**src/rtl/apb_fifo_bridge_if.sv**
```systemverilog
// APB slave-side bus bundle for apb_fifo_bridge; signal names follow the AMBA APB naming.
interface apb_fifo_bridge_if #(
  parameter int ADDR_W = 7,
  parameter int DATA_W = 8
);
  logic              PSELx;
  logic              PENABLE;
  logic              PWRITE;
  logic [ADDR_W-1:0] PADDR;
  logic [DATA_W-1:0] PWDATA;
  logic [DATA_W-1:0] PRDATA;
  logic              PREADY;
  logic              PSLVERR;

  modport master (
    output PSELx, PENABLE, PWRITE, PADDR, PWDATA,
    input  PRDATA, PREADY, PSLVERR
  );

  modport slave (
    input  PSELx, PENABLE, PWRITE, PADDR, PWDATA,
    output PRDATA, PREADY, PSLVERR
  );
endinterface

```
**src/rtl/apb_fifo_bridge.sv**
```systemverilog
// APB slave with TX/RX FIFOs between the bus and a byte-stream core (I2C engine).
// Define APB_FIFO_STALL_EN to stall full-TX writes / empty-RX reads instead of erroring.
module apb_fifo_bridge #(
  parameter int DATA_W   = 8,
  parameter int ADDR_W   = 7,
  parameter int TX_DEPTH = 8,
  parameter int RX_DEPTH = 8
) (
  input  logic              PCLK,
  input  logic              PRESET,
  apb_fifo_bridge_if.slave  apb,
  output logic [DATA_W-1:0] tx_data,
  output logic              tx_valid,
  input  logic              tx_ready,
  input  logic [DATA_W-1:0] rx_data,
  input  logic              rx_valid,
  output logic              rx_ready,
  output logic              irq
);
  localparam int TXP_W = $clog2(TX_DEPTH);
  localparam int RXP_W = $clog2(RX_DEPTH);
  localparam int TXC_W = TXP_W + 1;
  localparam int RXC_W = RXP_W + 1;
  localparam logic [TXP_W-1:0] TXP_ONE  = TXP_W'(1);
  localparam logic [RXP_W-1:0] RXP_ONE  = RXP_W'(1);
  localparam logic [TXC_W-1:0] TXC_ONE  = TXC_W'(1);
  localparam logic [RXC_W-1:0] RXC_ONE  = RXC_W'(1);
  localparam logic [TXC_W-1:0] TX_FULLC = TXC_W'(TX_DEPTH);
  localparam logic [RXC_W-1:0] RX_FULLC = RXC_W'(RX_DEPTH);

  localparam logic [ADDR_W-1:0] A_CTRL   = ADDR_W'(0);
  localparam logic [ADDR_W-1:0] A_STATUS = ADDR_W'(1);
  localparam logic [ADDR_W-1:0] A_TXDATA = ADDR_W'(2);
  localparam logic [ADDR_W-1:0] A_RXDATA = ADDR_W'(3);
  localparam logic [ADDR_W-1:0] A_TXLVL  = ADDR_W'(4);
  localparam logic [ADDR_W-1:0] A_RXLVL  = ADDR_W'(5);

  typedef struct packed {
    logic ie_rxavail;
    logic ie_txempty;
    logic tx_en;
  } ctrl_t;

  ctrl_t ctrl;
  logic  rx_ovf;

  logic [DATA_W-1:0] tx_mem [TX_DEPTH];
  logic [DATA_W-1:0] rx_mem [RX_DEPTH];
  logic [TXP_W-1:0]  tx_wr, tx_rd;
  logic [RXP_W-1:0]  rx_wr, rx_rd;
  logic [TXC_W-1:0]  tx_cnt;
  logic [RXC_W-1:0]  rx_cnt;

  logic tx_empty, tx_full, rx_empty, rx_full;
  assign tx_empty = (tx_cnt == '0);
  assign tx_full  = (tx_cnt == TX_FULLC);
  assign rx_empty = (rx_cnt == '0);
  assign rx_full  = (rx_cnt == RX_FULLC);

  // ---- APB decode ----
  logic access, sel_ctrl, sel_status, sel_txdata, sel_rxdata, sel_txlvl, sel_rxlvl;
  logic mapped, ro_sel, tx_block, rx_block, err_c, pready, done, wr_ok, rd_ok;

  assign access     = apb.PSELx & apb.PENABLE;
  assign sel_ctrl   = (apb.PADDR == A_CTRL);
  assign sel_status = (apb.PADDR == A_STATUS);
  assign sel_txdata = (apb.PADDR == A_TXDATA);
  assign sel_rxdata = (apb.PADDR == A_RXDATA);
  assign sel_txlvl  = (apb.PADDR == A_TXLVL);
  assign sel_rxlvl  = (apb.PADDR == A_RXLVL);
  assign mapped     = sel_ctrl | sel_status | sel_txdata | sel_rxdata | sel_txlvl | sel_rxlvl;
  assign ro_sel     = sel_rxdata | sel_txlvl | sel_rxlvl;
  assign tx_block   = apb.PWRITE & sel_txdata & tx_full;
  assign rx_block   = ~apb.PWRITE & sel_rxdata & rx_empty;

`ifdef APB_FIFO_STALL_EN
  // Blocked FIFO accesses wait for space/data rather than failing.
  assign pready = ~(access & (tx_block | rx_block));
  assign err_c  = ~mapped | (apb.PWRITE & ro_sel);
`else
  assign pready = 1'b1;
  assign err_c  = ~mapped | (apb.PWRITE & ro_sel) | tx_block | rx_block;
`endif

  assign done        = access & pready;
  assign wr_ok       = done & ~err_c & apb.PWRITE;
  assign rd_ok       = done & ~err_c & ~apb.PWRITE;
  assign apb.PREADY  = pready;
  assign apb.PSLVERR = access & err_c;

  // ---- FIFO control ----
  logic tx_push, tx_pop, rx_push, rx_pop, tx_flush, rx_flush, ovf_set, ovf_clr, ctrl_wr;

  assign ctrl_wr  = wr_ok & sel_ctrl;
  assign tx_flush = ctrl_wr & apb.PWDATA[1];
  assign rx_flush = ctrl_wr & apb.PWDATA[2];
  assign ovf_clr  = wr_ok & sel_status & apb.PWDATA[4];
  assign tx_push  = wr_ok & sel_txdata;
  assign rx_pop   = rd_ok & sel_rxdata;
  assign tx_pop   = tx_valid & tx_ready;
  // A core push landing on the RX flush edge is discarded silently.
  assign rx_push  = rx_valid & rx_ready & ~rx_flush;
  assign ovf_set  = rx_valid & ~rx_ready;

  assign tx_valid = ctrl.tx_en & ~tx_empty;
  assign tx_data  = tx_valid ? tx_mem[tx_rd] : '0;
  assign rx_ready = ~rx_full;

  always_ff @(posedge PCLK) begin
    if (tx_push) tx_mem[tx_wr] <= apb.PWDATA;
    if (rx_push) rx_mem[rx_wr] <= rx_data;
  end

  always_ff @(posedge PCLK) begin
    if (PRESET) begin
      tx_wr  <= '0;
      tx_rd  <= '0;
      tx_cnt <= '0;
    end else if (tx_flush) begin
      tx_wr  <= '0;
      tx_rd  <= '0;
      tx_cnt <= '0;
    end else begin
      if (tx_push) tx_wr <= tx_wr + TXP_ONE;
      if (tx_pop)  tx_rd <= tx_rd + TXP_ONE;
      case ({tx_push, tx_pop})
        2'b10:   tx_cnt <= tx_cnt + TXC_ONE;
        2'b01:   tx_cnt <= tx_cnt - TXC_ONE;
        default: tx_cnt <= tx_cnt;
      endcase
    end
  end

  always_ff @(posedge PCLK) begin
    if (PRESET) begin
      rx_wr  <= '0;
      rx_rd  <= '0;
      rx_cnt <= '0;
    end else if (rx_flush) begin
      rx_wr  <= '0;
      rx_rd  <= '0;
      rx_cnt <= '0;
    end else begin
      if (rx_push) rx_wr <= rx_wr + RXP_ONE;
      if (rx_pop)  rx_rd <= rx_rd + RXP_ONE;
      case ({rx_push, rx_pop})
        2'b10:   rx_cnt <= rx_cnt + RXC_ONE;
        2'b01:   rx_cnt <= rx_cnt - RXC_ONE;
        default: rx_cnt <= rx_cnt;
      endcase
    end
  end

  // ---- Registers ----
  always_ff @(posedge PCLK) begin
    if (PRESET) begin
      ctrl   <= '0;
      rx_ovf <= 1'b0;
      irq    <= 1'b0;
    end else begin
      if (ctrl_wr) ctrl <= '{ie_rxavail: apb.PWDATA[4], ie_txempty: apb.PWDATA[3], tx_en: apb.PWDATA[0]};
      // A fresh overflow wins over a same-cycle clear so it is never lost.
      if (ovf_set)      rx_ovf <= 1'b1;
      else if (ovf_clr) rx_ovf <= 1'b0;
      irq <= (ctrl.ie_txempty & tx_empty) | (ctrl.ie_rxavail & ~rx_empty) | rx_ovf;
    end
  end

  // ---- Read mux ----
  always_comb begin
    apb.PRDATA = '0;
    if (rd_ok) begin
      case (1'b1)
        sel_ctrl:   apb.PRDATA[4:0] = {ctrl.ie_rxavail, ctrl.ie_txempty, 2'b00, ctrl.tx_en};
        sel_status: apb.PRDATA[4:0] = {rx_ovf, rx_full, rx_empty, tx_full, tx_empty};
        sel_rxdata: apb.PRDATA      = rx_mem[rx_rd];
        sel_txlvl:  apb.PRDATA      = DATA_W'(tx_cnt);
        sel_rxlvl:  apb.PRDATA      = DATA_W'(rx_cnt);
        default:    apb.PRDATA      = '0;
      endcase
    end
  end
endmodule

```
**src/flat_wrapper.sv**
```systemverilog
// flat-port wrapper written by rule: the top's interface ports become plain ports
module apb_fifo_bridge_flat 
#(
  parameter int DATA_W   = 8,
  parameter int ADDR_W   = 7,
  parameter int TX_DEPTH = 8,
  parameter int RX_DEPTH = 8
)
  (PCLK, PRESET, tx_data, tx_valid, tx_ready, rx_data, rx_valid, rx_ready, irq, apb_PSELx, apb_PENABLE, apb_PWRITE, apb_PADDR, apb_PWDATA, apb_PRDATA, apb_PREADY, apb_PSLVERR);
  apb_fifo_bridge_if #(.ADDR_W(ADDR_W), .DATA_W(DATA_W)) apb_i ();
  input  logic PCLK;
  input  logic PRESET;
  output logic [DATA_W-1:0] tx_data;
  output logic tx_valid;
  input  logic tx_ready;
  input  logic [DATA_W-1:0] rx_data;
  input  logic rx_valid;
  output logic rx_ready;
  output logic irq;
  input wire logic [$bits(apb_i.PSELx)-1:0] apb_PSELx;
  input wire logic [$bits(apb_i.PENABLE)-1:0] apb_PENABLE;
  input wire logic [$bits(apb_i.PWRITE)-1:0] apb_PWRITE;
  input wire logic [$bits(apb_i.PADDR)-1:0] apb_PADDR;
  input wire logic [$bits(apb_i.PWDATA)-1:0] apb_PWDATA;
  output wire logic [$bits(apb_i.PRDATA)-1:0] apb_PRDATA;
  output wire logic [$bits(apb_i.PREADY)-1:0] apb_PREADY;
  output wire logic [$bits(apb_i.PSLVERR)-1:0] apb_PSLVERR;
  assign apb_i.PSELx = apb_PSELx;
  assign apb_i.PENABLE = apb_PENABLE;
  assign apb_i.PWRITE = apb_PWRITE;
  assign apb_i.PADDR = apb_PADDR;
  assign apb_i.PWDATA = apb_PWDATA;
  assign apb_PRDATA = apb_i.PRDATA;
  assign apb_PREADY = apb_i.PREADY;
  assign apb_PSLVERR = apb_i.PSLVERR;
  apb_fifo_bridge #(.DATA_W(DATA_W), .ADDR_W(ADDR_W), .TX_DEPTH(TX_DEPTH), .RX_DEPTH(RX_DEPTH)) u_core (.PCLK(PCLK), .PRESET(PRESET), .apb(apb_i), .tx_data(tx_data), .tx_valid(tx_valid), .tx_ready(tx_ready), .rx_data(rx_data), .rx_valid(rx_valid), .rx_ready(rx_ready), .irq(irq));
endmodule
```
**config.mk**
```make
export PLATFORM = asap7
export DESIGN_NAME = apb_fifo_bridge_flat
export DESIGN_NICKNAME = d
export VERILOG_FILES = /design/src/rtl/apb_fifo_bridge_if.sv /design/src/rtl/apb_fifo_bridge.sv /design/src/flat_wrapper.sv
export SDC_FILE = /design/constraint.sdc
export NUM_CORES = 1
export LEC_CHECK = 0
export ABC_AREA = 1
export ABC_CLOCK_PERIOD_IN_PS = 815
export BUFFER_PORTS_ARGS = -buffer_cell BUFx4_ASAP7_75t_R
export CORE_MARGIN = 2
export CORE_UTILIZATION = 50
export CORNER = WC
export DETAILED_ROUTE_END_ITERATION = 12
export PLACE_DENSITY = 0.74
export SKIP_CTS_REPAIR_TIMING = 1
export SYNTH_ARGS = -nofsm -noshare
export SYNTH_HDL_FRONTEND = slang
export SYNTH_SLANG_ARGS = --single-unit
```
**constraint.sdc**
```tcl
# times in ps, capacitances in fF
create_clock -name PCLK -period 815 [get_ports PCLK]
set_input_delay 81.5 -clock PCLK [delete_from_list [all_inputs] [get_ports PCLK]]
set_output_delay 81.5 -clock PCLK [all_outputs]
set_load 1 [all_outputs]
```
# == After elaboration in Yosys (flattened, before gate mapping) ==
# Memories as Yosys holds them, arrays and structs flattened. A register that Yosys moved wholly into a read port is not among the register bits.
# Cells that the tools add are included.
# classes
n_addsub,8
n_eq_ne,11
mux,22
bitwise,43
reduce_logical,8
# ops
op,count
1-bit AND,24
3-bit 2-to-1 mux,7
5-bit 2-to-1 mux,4
8-bit 2-to-1 mux,2
4-bit case mux with 2 select lines,2
7-bit by 2-bit == test with 1-bit output (second input constant),2
7-bit by 3-bit == test with 1-bit output (second input constant),2
3-bit by 1-bit adder with 3-bit output (second input constant),4
1-bit bitwise OR,12
4-bit by 1-bit adder with 4-bit output (second input constant),2
4-bit == test (second input constant),2
4-bit zero test,2
4-bit by 1-bit subtractor with 4-bit output (second input constant),2
7-bit by 1-bit == test with 1-bit output (second input constant),1
7-bit zero test,1
1-bit inverter,7
1-bit 2-to-1 mux,6
2-bit nonzero test,3
2-bit by 1-bit == test with 1-bit output (second input constant),2
2-bit == test (second input constant),2
4-bit 2-to-1 mux,1
2-bit OR reduction,2
# word_totals
reg_bits,25
ram_bits,128
in_bits,30
output_inout_bits,21
elab_cells,105
mem_count,2
# mem_list
memory,words,word_bits,read_ports,rd_clocked_by_memory_dff,write_ports,line_no,rtl
u_core.rx_mem,8,8,1,1,1,apb_fifo_bridge.sv:48,logic [DATA_W-1:0] rx_mem [RX_DEPTH];
u_core.tx_mem,8,8,1,1,1,apb_fifo_bridge.sv:47,logic [DATA_W-1:0] tx_mem [TX_DEPTH];

# == Longest topological paths before layout ==
# Gate-level depths: netlist (run 1).
# logic_depth
word_depth,19
mapped_depth,16
mapped_depth_nobuf,16

# == Least setup slack after synthesis (run 1) ==
# No wires, ideal clock.
# synth_timing
path_kind,register to register
from,register u_core.tx_cnt[1]
to,register u_core.rx_cnt[2]
setup_ps,29.6
arrival_ps,588.9
required_time_ps,785.4
path_slack_ps,196.4
path_stages_with_launch,15
path_buffers,0
period_less_slack_ps,618.6
cell_sequence,DFFHQNx1 -> NAND2x2 -> NOR2x2 -> AND2x2 -> NAND2x1 -> AOI21x1 -> NOR3x2 -> AND3x1 -> INVx1 -> NOR2x1 -> FAx1 -> INVx1 -> AOI21x1 -> NOR3x1 -> NOR2x1
# synth_via
elab_chain_cells,13
elab_cells_between_ends,18
cone_classes,eq/ne: 3; mux: 1; bitwise: 12; reduce/logical: 2
# synth_rtl
item,line_no,rtl
from (decl),apb_fifo_bridge.sv:51,logic [TXC_W-1:0] tx_cnt;
from (signal assigned),apb_fifo_bridge.sv:127,2'b10: tx_cnt <= tx_cnt + TXC_ONE;
from (signal assigned),apb_fifo_bridge.sv:128,2'b01: tx_cnt <= tx_cnt - TXC_ONE;
from (signal assigned),apb_fifo_bridge.sv:129,default: tx_cnt <= tx_cnt;
4-bit == test *,apb_fifo_bridge.sv:56,assign tx_full = (tx_cnt == TX_FULLC);
1-bit AND *,apb_fifo_bridge.sv:73,assign tx_block = apb.PWRITE & sel_txdata & tx_full;
1-bit bitwise OR * (2 in series),apb_fifo_bridge.sv:82,assign err_c = ~mapped | (apb.PWRITE & ro_sel) | tx_block | rx_block;
1-bit inverter *,"apb_fifo_bridge.sv:86, apb_fifo_bridge.sv:87",
1-bit AND *,"apb_fifo_bridge.sv:86, apb_fifo_bridge.sv:87",
1-bit AND,apb_fifo_bridge.sv:86,assign wr_ok = done & ~err_c & apb.PWRITE;
1-bit AND,apb_fifo_bridge.sv:94,assign ctrl_wr = wr_ok & sel_ctrl;
1-bit AND,apb_fifo_bridge.sv:96,assign rx_flush = ctrl_wr & apb.PWDATA[2];
1-bit inverter,apb_fifo_bridge.sv:102,assign rx_push = rx_valid & rx_ready & ~rx_flush;
1-bit AND,apb_fifo_bridge.sv:102,
2-bit by 1-bit == test with 1-bit output or 2-bit == test (tied branches),apb_fifo_bridge.sv:146,"case ({rx_push, rx_pop})"
4-bit case mux with 2 select lines or 2-bit nonzero test (tied branches),--,
to (signal assigned),apb_fifo_bridge.sv:147,2'b10: rx_cnt <= rx_cnt + RXC_ONE;
to (signal assigned),apb_fifo_bridge.sv:148,2'b01: rx_cnt <= rx_cnt - RXC_ONE;
to (signal assigned),apb_fifo_bridge.sv:149,default: rx_cnt <= rx_cnt;
to (decl),apb_fifo_bridge.sv:52,logic [RXC_W-1:0] rx_cnt;
# Every way passes the cells marked *; elsewhere a longest branch is shown, timed or not.
# A chain may end at the register's enable or synchronous reset.

# == Worst setup path in the final report (run 1) ==
# layout_timing
from,register u_core.tx_cnt[1]
to,output apb_PRDATA[5]
# layout_via
elab_chain_cells,8
# layout_rtl
item,line_no,rtl
4-bit == test,apb_fifo_bridge.sv:56,
1-bit AND,apb_fifo_bridge.sv:73,
1-bit bitwise OR (2 in series),apb_fifo_bridge.sv:82,
1-bit inverter,apb_fifo_bridge.sv:87,assign rd_ok = done & ~err_c & ~apb.PWRITE;
1-bit AND (2 in series),apb_fifo_bridge.sv:87,
8-bit 2-to-1 mux,apb_fifo_bridge.sv:172,if (rd_ok) begin
to (decl),flat_wrapper.sv:25,output wire logic [$bits(apb_i.PRDATA)-1:0] apb_PRDATA;
# Every way passes these cells.

==> impl_metrics.yaml, run 1 <==
outcome:
  status: "finished clean"
placed_design:
  gp_congestion: 0.571
  io_buffers: 49
  post-place-ws_ps: 121
  place_hpwl_mm: 1.50
power:
  total_power_mw: 0.441
  p_leak_nw: 1630
  p_per_area_nw_per_um2: 3500
  ir_drop_v: 0.00142
cts:
  cts.sinks: 159
  clock_latency_ps: 127
  clk_pin_slew_ps: 27
  cts_buffers: 17
  cts_max_level: 4
  cts_tree: "done"
  ctsLongestPathBuffers: 2
  cts_root_buffer: "BUFx4"
drt:
  antenna_left: 0
  num_vias: 7606
  drt_iter0_drc: 143
  drt-pass1-iter-count: 4
  route.detailed.drc: 0
  wl_per_cell_um: 2.01
  wirelength_mm: 2.15
  wl_m4_um: 130
  highest-signal-layer: "M5"
  avgViaCountPerCell: 7.13
  wl_m2_um: 878
  wl_m3_mm: 1.07
hold_path:
  min_from: "rx_data[6]"
  whs_path_depth: 3
  worstHoldEndpoint: "u_core.rx_mem[7][6]"
  min_path_type: "primary input to flop"
final_layout:
  multi_input_area_um2: 61.1
  drive_gt1_share_pct: 22.4
  fin_util_pct: 55.9
  syn_to_final_growth_pct: 8.59
  fillCellCount: 1140
  nNetsFinal: 975
  seq_area_um2: 46.4
  antenna_cells: 0
setup_path:
  regToRegSetupSlack_ps: 143
  r2r_cells: 14
  arrival_ps: 646
  path_class: "flop to output pin"
  worstPathRequired_ps: 734
  cp-start-kind: "flop"
  crit_fanout: 6
  endpoint_kind: "output pin"
  r2r-end: "u_core.rx_cnt[2]"
  reg2reg_from: "u_core.tx_cnt[1]"
floorplanning:
  dieArea_um2: 370
  row_count: 55
  die_h_um: 19.2
  die_w_um: 19.2
  start_util_pct: 51.5
  ios: 51
  core_area_um2: 225
sta:
  layout_setup_ws_ps: 87.7
  fin_crit_sh_pct: 89.2
  setup_viol: 0
  tightestPinTransition_ps: 245
  fin_skew_ps: 9.77
  timing.fmax_ghz: 1.37
  setup_tns_ps: 0
  hold_violations: 0
  slew_viol_final: 0
  grt_setup_unrepaired: "no"
  slew_headroom_pct: 23.5
  period_needed_ps: 727
synthesis:
  synth_cell_types: 34
  synthArstFlopShare_pct: 0
  synth_ff_type: "DFFHQNx1"
  seq_area_frac_synth_pct: 39.9
  synth_warnings: 1
  synth-seq-cells: 159
  synth.area.top_cells: "DFFHQNx1 40%, AO21x1 16%, NAND2x1 7.2%"
  yosys-top-cells-count: "218 x AO21x1, 159 x DFFHQNx1, 95 x NAND2x1, 95 x NOR2x1"
  yosysMostFrequentCell: "AO21x1"
  syn_nets: 954
  synth_area_um2: 116
  yosysTopAreaCell: "DFFHQNx1"
  syn_inst: 923
  synth.top_cell.area_share_pct: 39.9
  syn_avg_cell_area_um2: 0.126
global_routing:
  grt_pass1_vias: 6997
  grt_max_degree: 33
  grt_pass1_wl_mm: 3.46
  grt_usage_pct: 7.16
  grt.overflow.total: 0
run:
  maxCapViolations: 0
[critical path: stages (launching register included)]
cell and delay (ps):
DFFHQNx1 108, NAND2x2 39, NOR2x2 34, AND2x2 42
NAND2x1 21, AOI21x1 28, NOR3x2 32, AND3x1 68
INVx1 65, AOI21x1 34, BUFx4 44
[area by class of cell]
class	count	area share, %
multi-input cells	636	48.5
flip-flops and latches	159	36.8
repair buffers	58	4.49
clock buffers	18	2.73
well taps	110	2.54
inverters	71	2.50
clock inverters	14	2.45
tie cells	1	0.0347
[through the flow]
stage               std cells  cell area (um^2)  hold slack, ps
CTS                      1064               126           -25.0
global route             1067               126           0.732
detailed placement       1032               119            91.9
floorplan                 923               116            72.8
global placement         1032               119            90.2
finish                   1067               126            8.91
[cell usage in the layout (no fill, tap or decap), types with 2 or more instances in the layout]
cell and count:
NAND2x1 95, INVx5 4, AO32x1 5, BUFx10 16, INVx2 3, XOR2x2 2
AND3x1 25, OA21x2 69, AO21x2 4, AOI21x1 28, CKINVDCx5p33 2, CKINVDCx6p67 2
INVx6 3, NAND3x1 4, OR3x1 8, NOR2x2 8, OAI21x1 31, NOR3x1 2
NAND2x2 10, BUFx4 50, AO21x1 218, INVx1 68, DFFHQNx1 159, NOR2x1 95
AND2x2 22, BUFx2 10, OA211x2 3, CKINVDCx8 2
[how the worst max path moves through the flow]
stage / startpoint / endpoint / cells past startpoint
floorplan: u_core.tx_cnt[1] / u_core.rx_cnt[2] / 14
detailed placement: apb_PADDR[2] / u_core.rx_cnt[2] / 15
finish: u_core.tx_cnt[1] / apb_PRDATA[5] / 10
global route: u_core.tx_cnt[1] / apb_PRDATA[6] / 10
CTS: u_core.tx_cnt[1] / apb_PRDATA[5] / 10
global placement: apb_PADDR[2] / u_core.rx_cnt[2] / 15
[where the power goes]
group,total [mW],internal (mW),switching (mW),leakage (nW)
Clock,0.164,0.0798,0.0838,102
Combinational,0.0575,0.0321,0.0244,1040
Sequential,0.220,0.209,0.0101,497
Total,0.441,0.321,0.118,1630
[registers in the layout, indices dropped and copies added (netlist names), named ones only]
register / flops
u_core.irq: 1
u_core.rx_wr: 3
u_core.rx_rd: 3
u_core.rx_mem: 64
u_core.rx_ovf: 1
u_core.tx_cnt: 4
u_core.tx_mem: 64
u_core.tx_wr: 3
u_core.rx_cnt: 4
u_core.ctrl: 3
u_core.tx_rd: 3
[metal layers]
metal / GRT usage [%] / up-vias
M6: 0 / 0
M4: 1.80 / 50
M2: 16.4 / 4152
M3: 14.6 / 296
M7: 0 / -
M5: 1.97 / 0
M1: - / 3108
[kinds of logic after synthesis]
| group | share of synthesized area, % |
|---|---|
| adders and majority gates | 0.176 |
| and+or+nand+nor | 22.1 |
| AOI/OAI and AO/OA | 30.0 |
| DFF | 39.9 |
| buffers and inverters | 7.39 |
| xor gates and xnor gates | 0.415 |
| other | 0.0377 |
(Power assumes the default switching activity.)
==> inputs of run 2 (changes only) <==
- CELL_PAD_IN_SITES_DETAIL_PLACEMENT: unset -> 1
- CELL_PAD_IN_SITES_GLOBAL_PLACEMENT: unset -> 1
- CORE_UTILIZATION: 50 -> 49
- PLACE_DENSITY: 0.74 -> 0.87
- TNS_END_PERCENT: unset -> 50
==> run 2 against run 1 <==
Global-route usage is 0.51 points higher; register-to-register slack worse by 17 ps; sequential share of layout area rose by 0.16 points; via count up 2.7%; first-iteration DRC count up 22%; sequential power about the same; routed wire length grew 12%.
==> impl_metrics.yaml, run 2 (synthesized netlist as in run 1, its figures left out) <==
final_layout:
  antenna_cells: 0
  drive_gt1_share_pct: 22.5
  top_regs: "u_core.rx_mem: 64 flops, u_core.tx_mem: 64 flops"
  final_common_cell: "AO21x1"
  mostFrequentLayoutCells: "218 x AO21x1, 159 x DFFHQNx1, 95 x NOR2x1, 95 x NAND2x1, 69 x OA21x2"
  syn_to_final_growth_pct: 8.11
  nNetsFinal: 977
global_routing:
  grt.overflow.total: 0
  grt_pass1_vias: 7473
  grt_max_degree: 33
  grt_pass1_wl_mm: 3.81
  grt_usage_pct: 7.67
power:
  p_leak_nw: 1630
  p_per_area_nw_per_um2: 3480
  total_power_mw: 0.437
  ir_drop_v: 0.00130
drt:
  wl_m4_um: 179
  route.detailed.drc: 0
  num_vias: 7810
  avgViaCountPerCell: 7.29
  wl_per_cell_um: 2.25
  drt-pass1-iter-count: 4
  wl_m2_um: 918
  antenna_left: 0
  drt_iter0_drc: 175
  wl_m3_mm: 1.26
  wirelength_mm: 2.41
cts:
  cts_max_level: 4
  cts_root_buffer: "BUFx4"
  cts_tree: "done"
  ctsLongestPathBuffers: 2
  cts.sinks: 159
  clock_latency_ps: 126
  clk_pin_slew_ps: 27
  cts_buffers: 17
setup_path:
  crit_fanout: 6
  critPathLaunch: "u_core.tx_cnt[0]"
  endpoint_kind: "output pin"
  crit_family: "simple AND/OR/NAND/NOR gates"
  cp-start-kind: "flop"
  arrival_ps: 669
  worstPathRequired_ps: 734
  crit_path_frequent_cell: "AOI21x1"
  crit_buf_inv: 2
  reg2reg_from: "u_core.tx_cnt[1]"
  cpMaxStageDelayCell: "DFFHQNx1"
  path_class: "flop to output pin"
  path_cells: "NAND2x2 -> NOR2x2 -> AND2x2 -> NAND2x1 -> AOI21x1 -> NOR3x2 -> AND3x1 -> INVx1 -> AOI21x1 -> BUFx4"
  slowest_delay_ps: 106
sta:
  period_needed_ps: 750
  fin_crit_sh_pct: 92.0
  grt_setup_unrepaired: "no"
  hold_violations: 0
  slew_headroom_pct: 20.6
  tightestPinTransition_ps: 254
  fin_skew_ps: 9.50
  timing.fmax_ghz: 1.33
  setup_viol: 0
  setup_tns_ps: 0
  slew_viol_final: 0
hold_path:
  min_from: "apb_PWDATA[6]"
  min_path_type: "primary input to flop"
placed_design:
  gp_congestion: 0.563
  io_buffers: 49
  place_hpwl_mm: 1.64
floorplanning:
  core_area_um2: 232
  die_h_um: 19.4
  row_count: 56
  die_w_um: 19.4
  dieArea_um2: 376
  ios: 51
  start_util_pct: 50.1
outcome:
  status: "finished clean"
run:
  maxCapViolations: 0
==> run 2: per-layer routing <==
layer	vias up	track usage (%)	part of all wire, %
M7	-	0	0
M6	0	0	0
M5	0	1.60	2.1
M4	48	2.09	7.4
M3	300	16.8	52
M2	4350	16.4	38
M1	3112	-	-
==> run 2: stage by stage <==
| step | std cells | cell area [um^2] | util [%] | hold WS [ps] | setup slack (ps) |
|---|---|---|---|---|---|
| 4_1_cts | 1068 | 125 | 54.0 | -22.6 | 58.6 |
| 6_report | 1071 | 125 | 54.1 | 7.82 | 64.8 |
| 5_1_grt | 1071 | 125 | 54.1 | 1.23 | 30.6 |
| 2_1_floorplan | 923 | 116 | - | 72.8 | 196 |
| 3_5_place_dp | 1036 | 119 | 51.5 | 91.1 | 112 |
| 3_3_place_gp | 1036 | 119 | 51.5 | 90.6 | 132 |
==> run 2: final timing paths <==
path | slack [ps] | endpoint | depth (start not counted)
worst max-delay path | 65 | apb_PRDATA[6] | 10
worst max register to register | 126 | u_core.rx_cnt[2] | 14
worst min-delay path | 8 | u_core.tx_mem[1][6] | 2
worst min register to register | 92 | u_core.rx_mem[3][2] | 2
==> run 2: layout make-up <==
type,instances,area (um^2)
clock buffers,18,3.44
clock inverters,14,2.33
fillers,1596,106
inverters,71,3.15
multi-input cells,636,61.1
flip-flops and latches,159,46.4
well taps,112,3.27
tie cells,1,0.0437
repair buffers,60,5.80
==> run 2: where the power goes <==
group | internal [mW] | total [mW] | switching [mW]
Sequential | 0.209 | 0.220 | 0.0101
Combinational | 0.0321 | 0.0582 | 0.0250
Clock | 0.0783 | 0.159 | 0.0805
==> inputs of run 3 (changes only) <==
- CORE_MARGIN: 2 -> unset
- CTS_CLUSTER_SIZE: unset -> 24
==> run 3 against run 2 <==
Largest power group unchanged; global-route usage increased by 2.0 points; register-to-register slack improved by 4 ps; critical path depth unchanged; count of clock-buffer cells in the layout increased by 3; hold slack improved by 0.89 ps; power increased by 1.3%; largest cell class unchanged; clock power increased by 4%.
==> impl_metrics.yaml, run 3 (synthesized netlist as in run 1, its figures left out) <==
final_layout:
  mostFrequentLayoutCells: "218 x AO21x1, 159 x DFFHQNx1, 95 x NOR2x1, 95 x NAND2x1, 69 x OA21x2"
  drive_gt1_share_pct: 22.6
  top_regs: "u_core.rx_mem: 64 flops, u_core.tx_mem: 64 flops"
  final_area_um2: 126
  final_common_cell: "AO21x1"
  syn_to_final_growth_pct: 8.24
  final_cells: 1072
  fin_util_pct: 54.2
  antenna_cells: 0
  nNetsFinal: 978
sta:
  slew_headroom_pct: 15.4
  setup_viol: 0
  slew_viol_final: 0
  timing.fmax_ghz: 1.34
  setup_tns_ps: 0
  period_needed_ps: 748
  hold_violations: 0
  grt_setup_unrepaired: "no"
  fin_skew_ps: 9.12
  tightestPinTransition_ps: 271
  fin_crit_sh_pct: 91.8
drt:
  num_vias: 7858
  avgViaCountPerCell: 7.33
  drt_iter0_drc: 142
  wl_m2_um: 865
  antenna_left: 0
  wl_m4_um: 162
  route.detailed.drc: 0
  drt-pass1-iter-count: 4
  wl_m3_mm: 1.29
  wirelength_mm: 2.37
  wl_per_cell_um: 2.21
placed_design:
  dp.cells: 1037
  placed_area_um2: 120
  place_hpwl_mm: 1.59
  io_buffers: 49
  gp_congestion: 0.548
power:
  comb_power_share_pct: 13.1
  swShare_pct: 25.1
  p_sw_mw: 0.111
  internal_power_mw: 0.330
  clkPwrFrac_pct: 37.3
  total_power_mw: 0.443
  seqPwrFrac_pct: 49.7
  ir_drop_v: 0.00172
  p_leak_nw: 1640
  p_per_area_nw_per_um2: 3520
cts:
  cts_tree: "done"
  cts_buffers: 17
  cts.sinks: 159
  clk_pin_slew_ps: 26
  clock_latency_ps: 125
  cts_max_level: 4
  cts_root_buffer: "BUFx4"
  ctsLongestPathBuffers: 2
floorplanning:
  row_count: 56
  core_area_um2: 232
  die_h_um: 17.4
  dieArea_um2: 302
  ios: 51
  start_util_pct: 50.1
  die_w_um: 17.4
setup_path:
  r2r_cells: 14
  r2r-end: "u_core.rx_cnt[2]"
  cp-start-kind: "flop"
  reg2reg_from: "u_core.tx_cnt[1]"
  regToRegSetupSlack_ps: 129
  arrival_ps: 667
  crit_end: "apb_PRDATA[6]"
  path_class: "flop to output pin"
  endpoint_kind: "output pin"
  critPathLaunch: "u_core.tx_cnt[0]"
  crit_fanout: 6
  worstPathRequired_ps: 734
outcome:
  status: "finished clean"
run:
  maxCapViolations: 0
global_routing:
  grt.overflow.total: 0
  grt_usage_pct: 9.68
  grt_pass1_wl_mm: 3.77
  grt_pass1_vias: 7640
  grt_max_degree: 33
hold_path:
  min_path_type: "primary input to flop"
==> run 3: layer usage <==
| metal | vias to the layer above | track usage (%) | share of wire (%) |
|---|---|---|---|
| M6 | 0 | 0 | 0 |
| M5 | 0 | 2.04 | 2.2 |
| M7 | - | 0 | 0 |
| M3 | 334 | 21.9 | 54 |
| M2 | 4348 | 20.6 | 36 |
| M4 | 62 | 1.95 | 6.8 |
| M1 | 3114 | - | - |
==> run 3: layout make-up <==
| cell class | count | area [um^2] |
|---|---|---|
| inverter | 71 | 3.15 |
| tap | 112 | 3.27 |
| sequential | 159 | 46.4 |
| fill | 1618 | 106 |
| timing repair buffer | 61 | 5.88 |
| clock buffer | 21 | 4.11 |
| multi-input combinational | 636 | 61.1 |
| tie | 1 | 0.0437 |
| clock inverter | 11 | 1.74 |
==> run 3: metrics by stage <==
stage	setup slack (ps)	hold WS [ps]
global route	32.0	3.55
detailed placement	116	91.2
floorplan	196	72.8
global placement	130	90.4
finish	66.6	8.71
CTS	57.6	-20.6
==> run 3: how the worst min path moves through the flow <==
| stage | startpoint | endpoint | slack (ps) | cells after the start |
|---|---|---|---|---|
| final | apb_PWDATA[6] | u_core.tx_mem[2][6] | 9 | 2 |
| after global placement | u_core.rx_mem[3][4] | u_core.rx_mem[3][4] | 90 | 2 |
| after detailed placement | u_core.rx_mem[3][1] | u_core.rx_mem[3][1] | 91 | 2 |
| after global routing | apb_PWDATA[6] | u_core.tx_mem[4][6] | 4 | 2 |
| after floorplan | PRESET | u_core.rx_ovf | 73 | 1 |
| after CTS | PRESET | u_core.rx_ovf | -21 | 2 |
==> run 3: worst max-delay path, stage by stage, from the launching register on <==
cell,delay (ps)
DFFHQNx1,105
NAND2x2,42
NOR2x2,36
AND2x2,44
NAND2x1,22
AOI21x1,29
NOR3x2,33
AND3x1,78
INVx1,70
AOI21x1,36
BUFx4,44
==> run 3: power groups by stage <==
stage / Combinational (mW) / Sequential, mW / Clock (mW)
floorplan: 0.0503 / 0.225 / 0
global placement: 0.0568 / 0.226 / 0
detailed placement: 0.0576 / 0.226 / 0
CTS: 0.0579 / 0.220 / 0.166
global route: 0.0605 / 0.221 / 0.172
finish: 0.0578 / 0.220 / 0.165
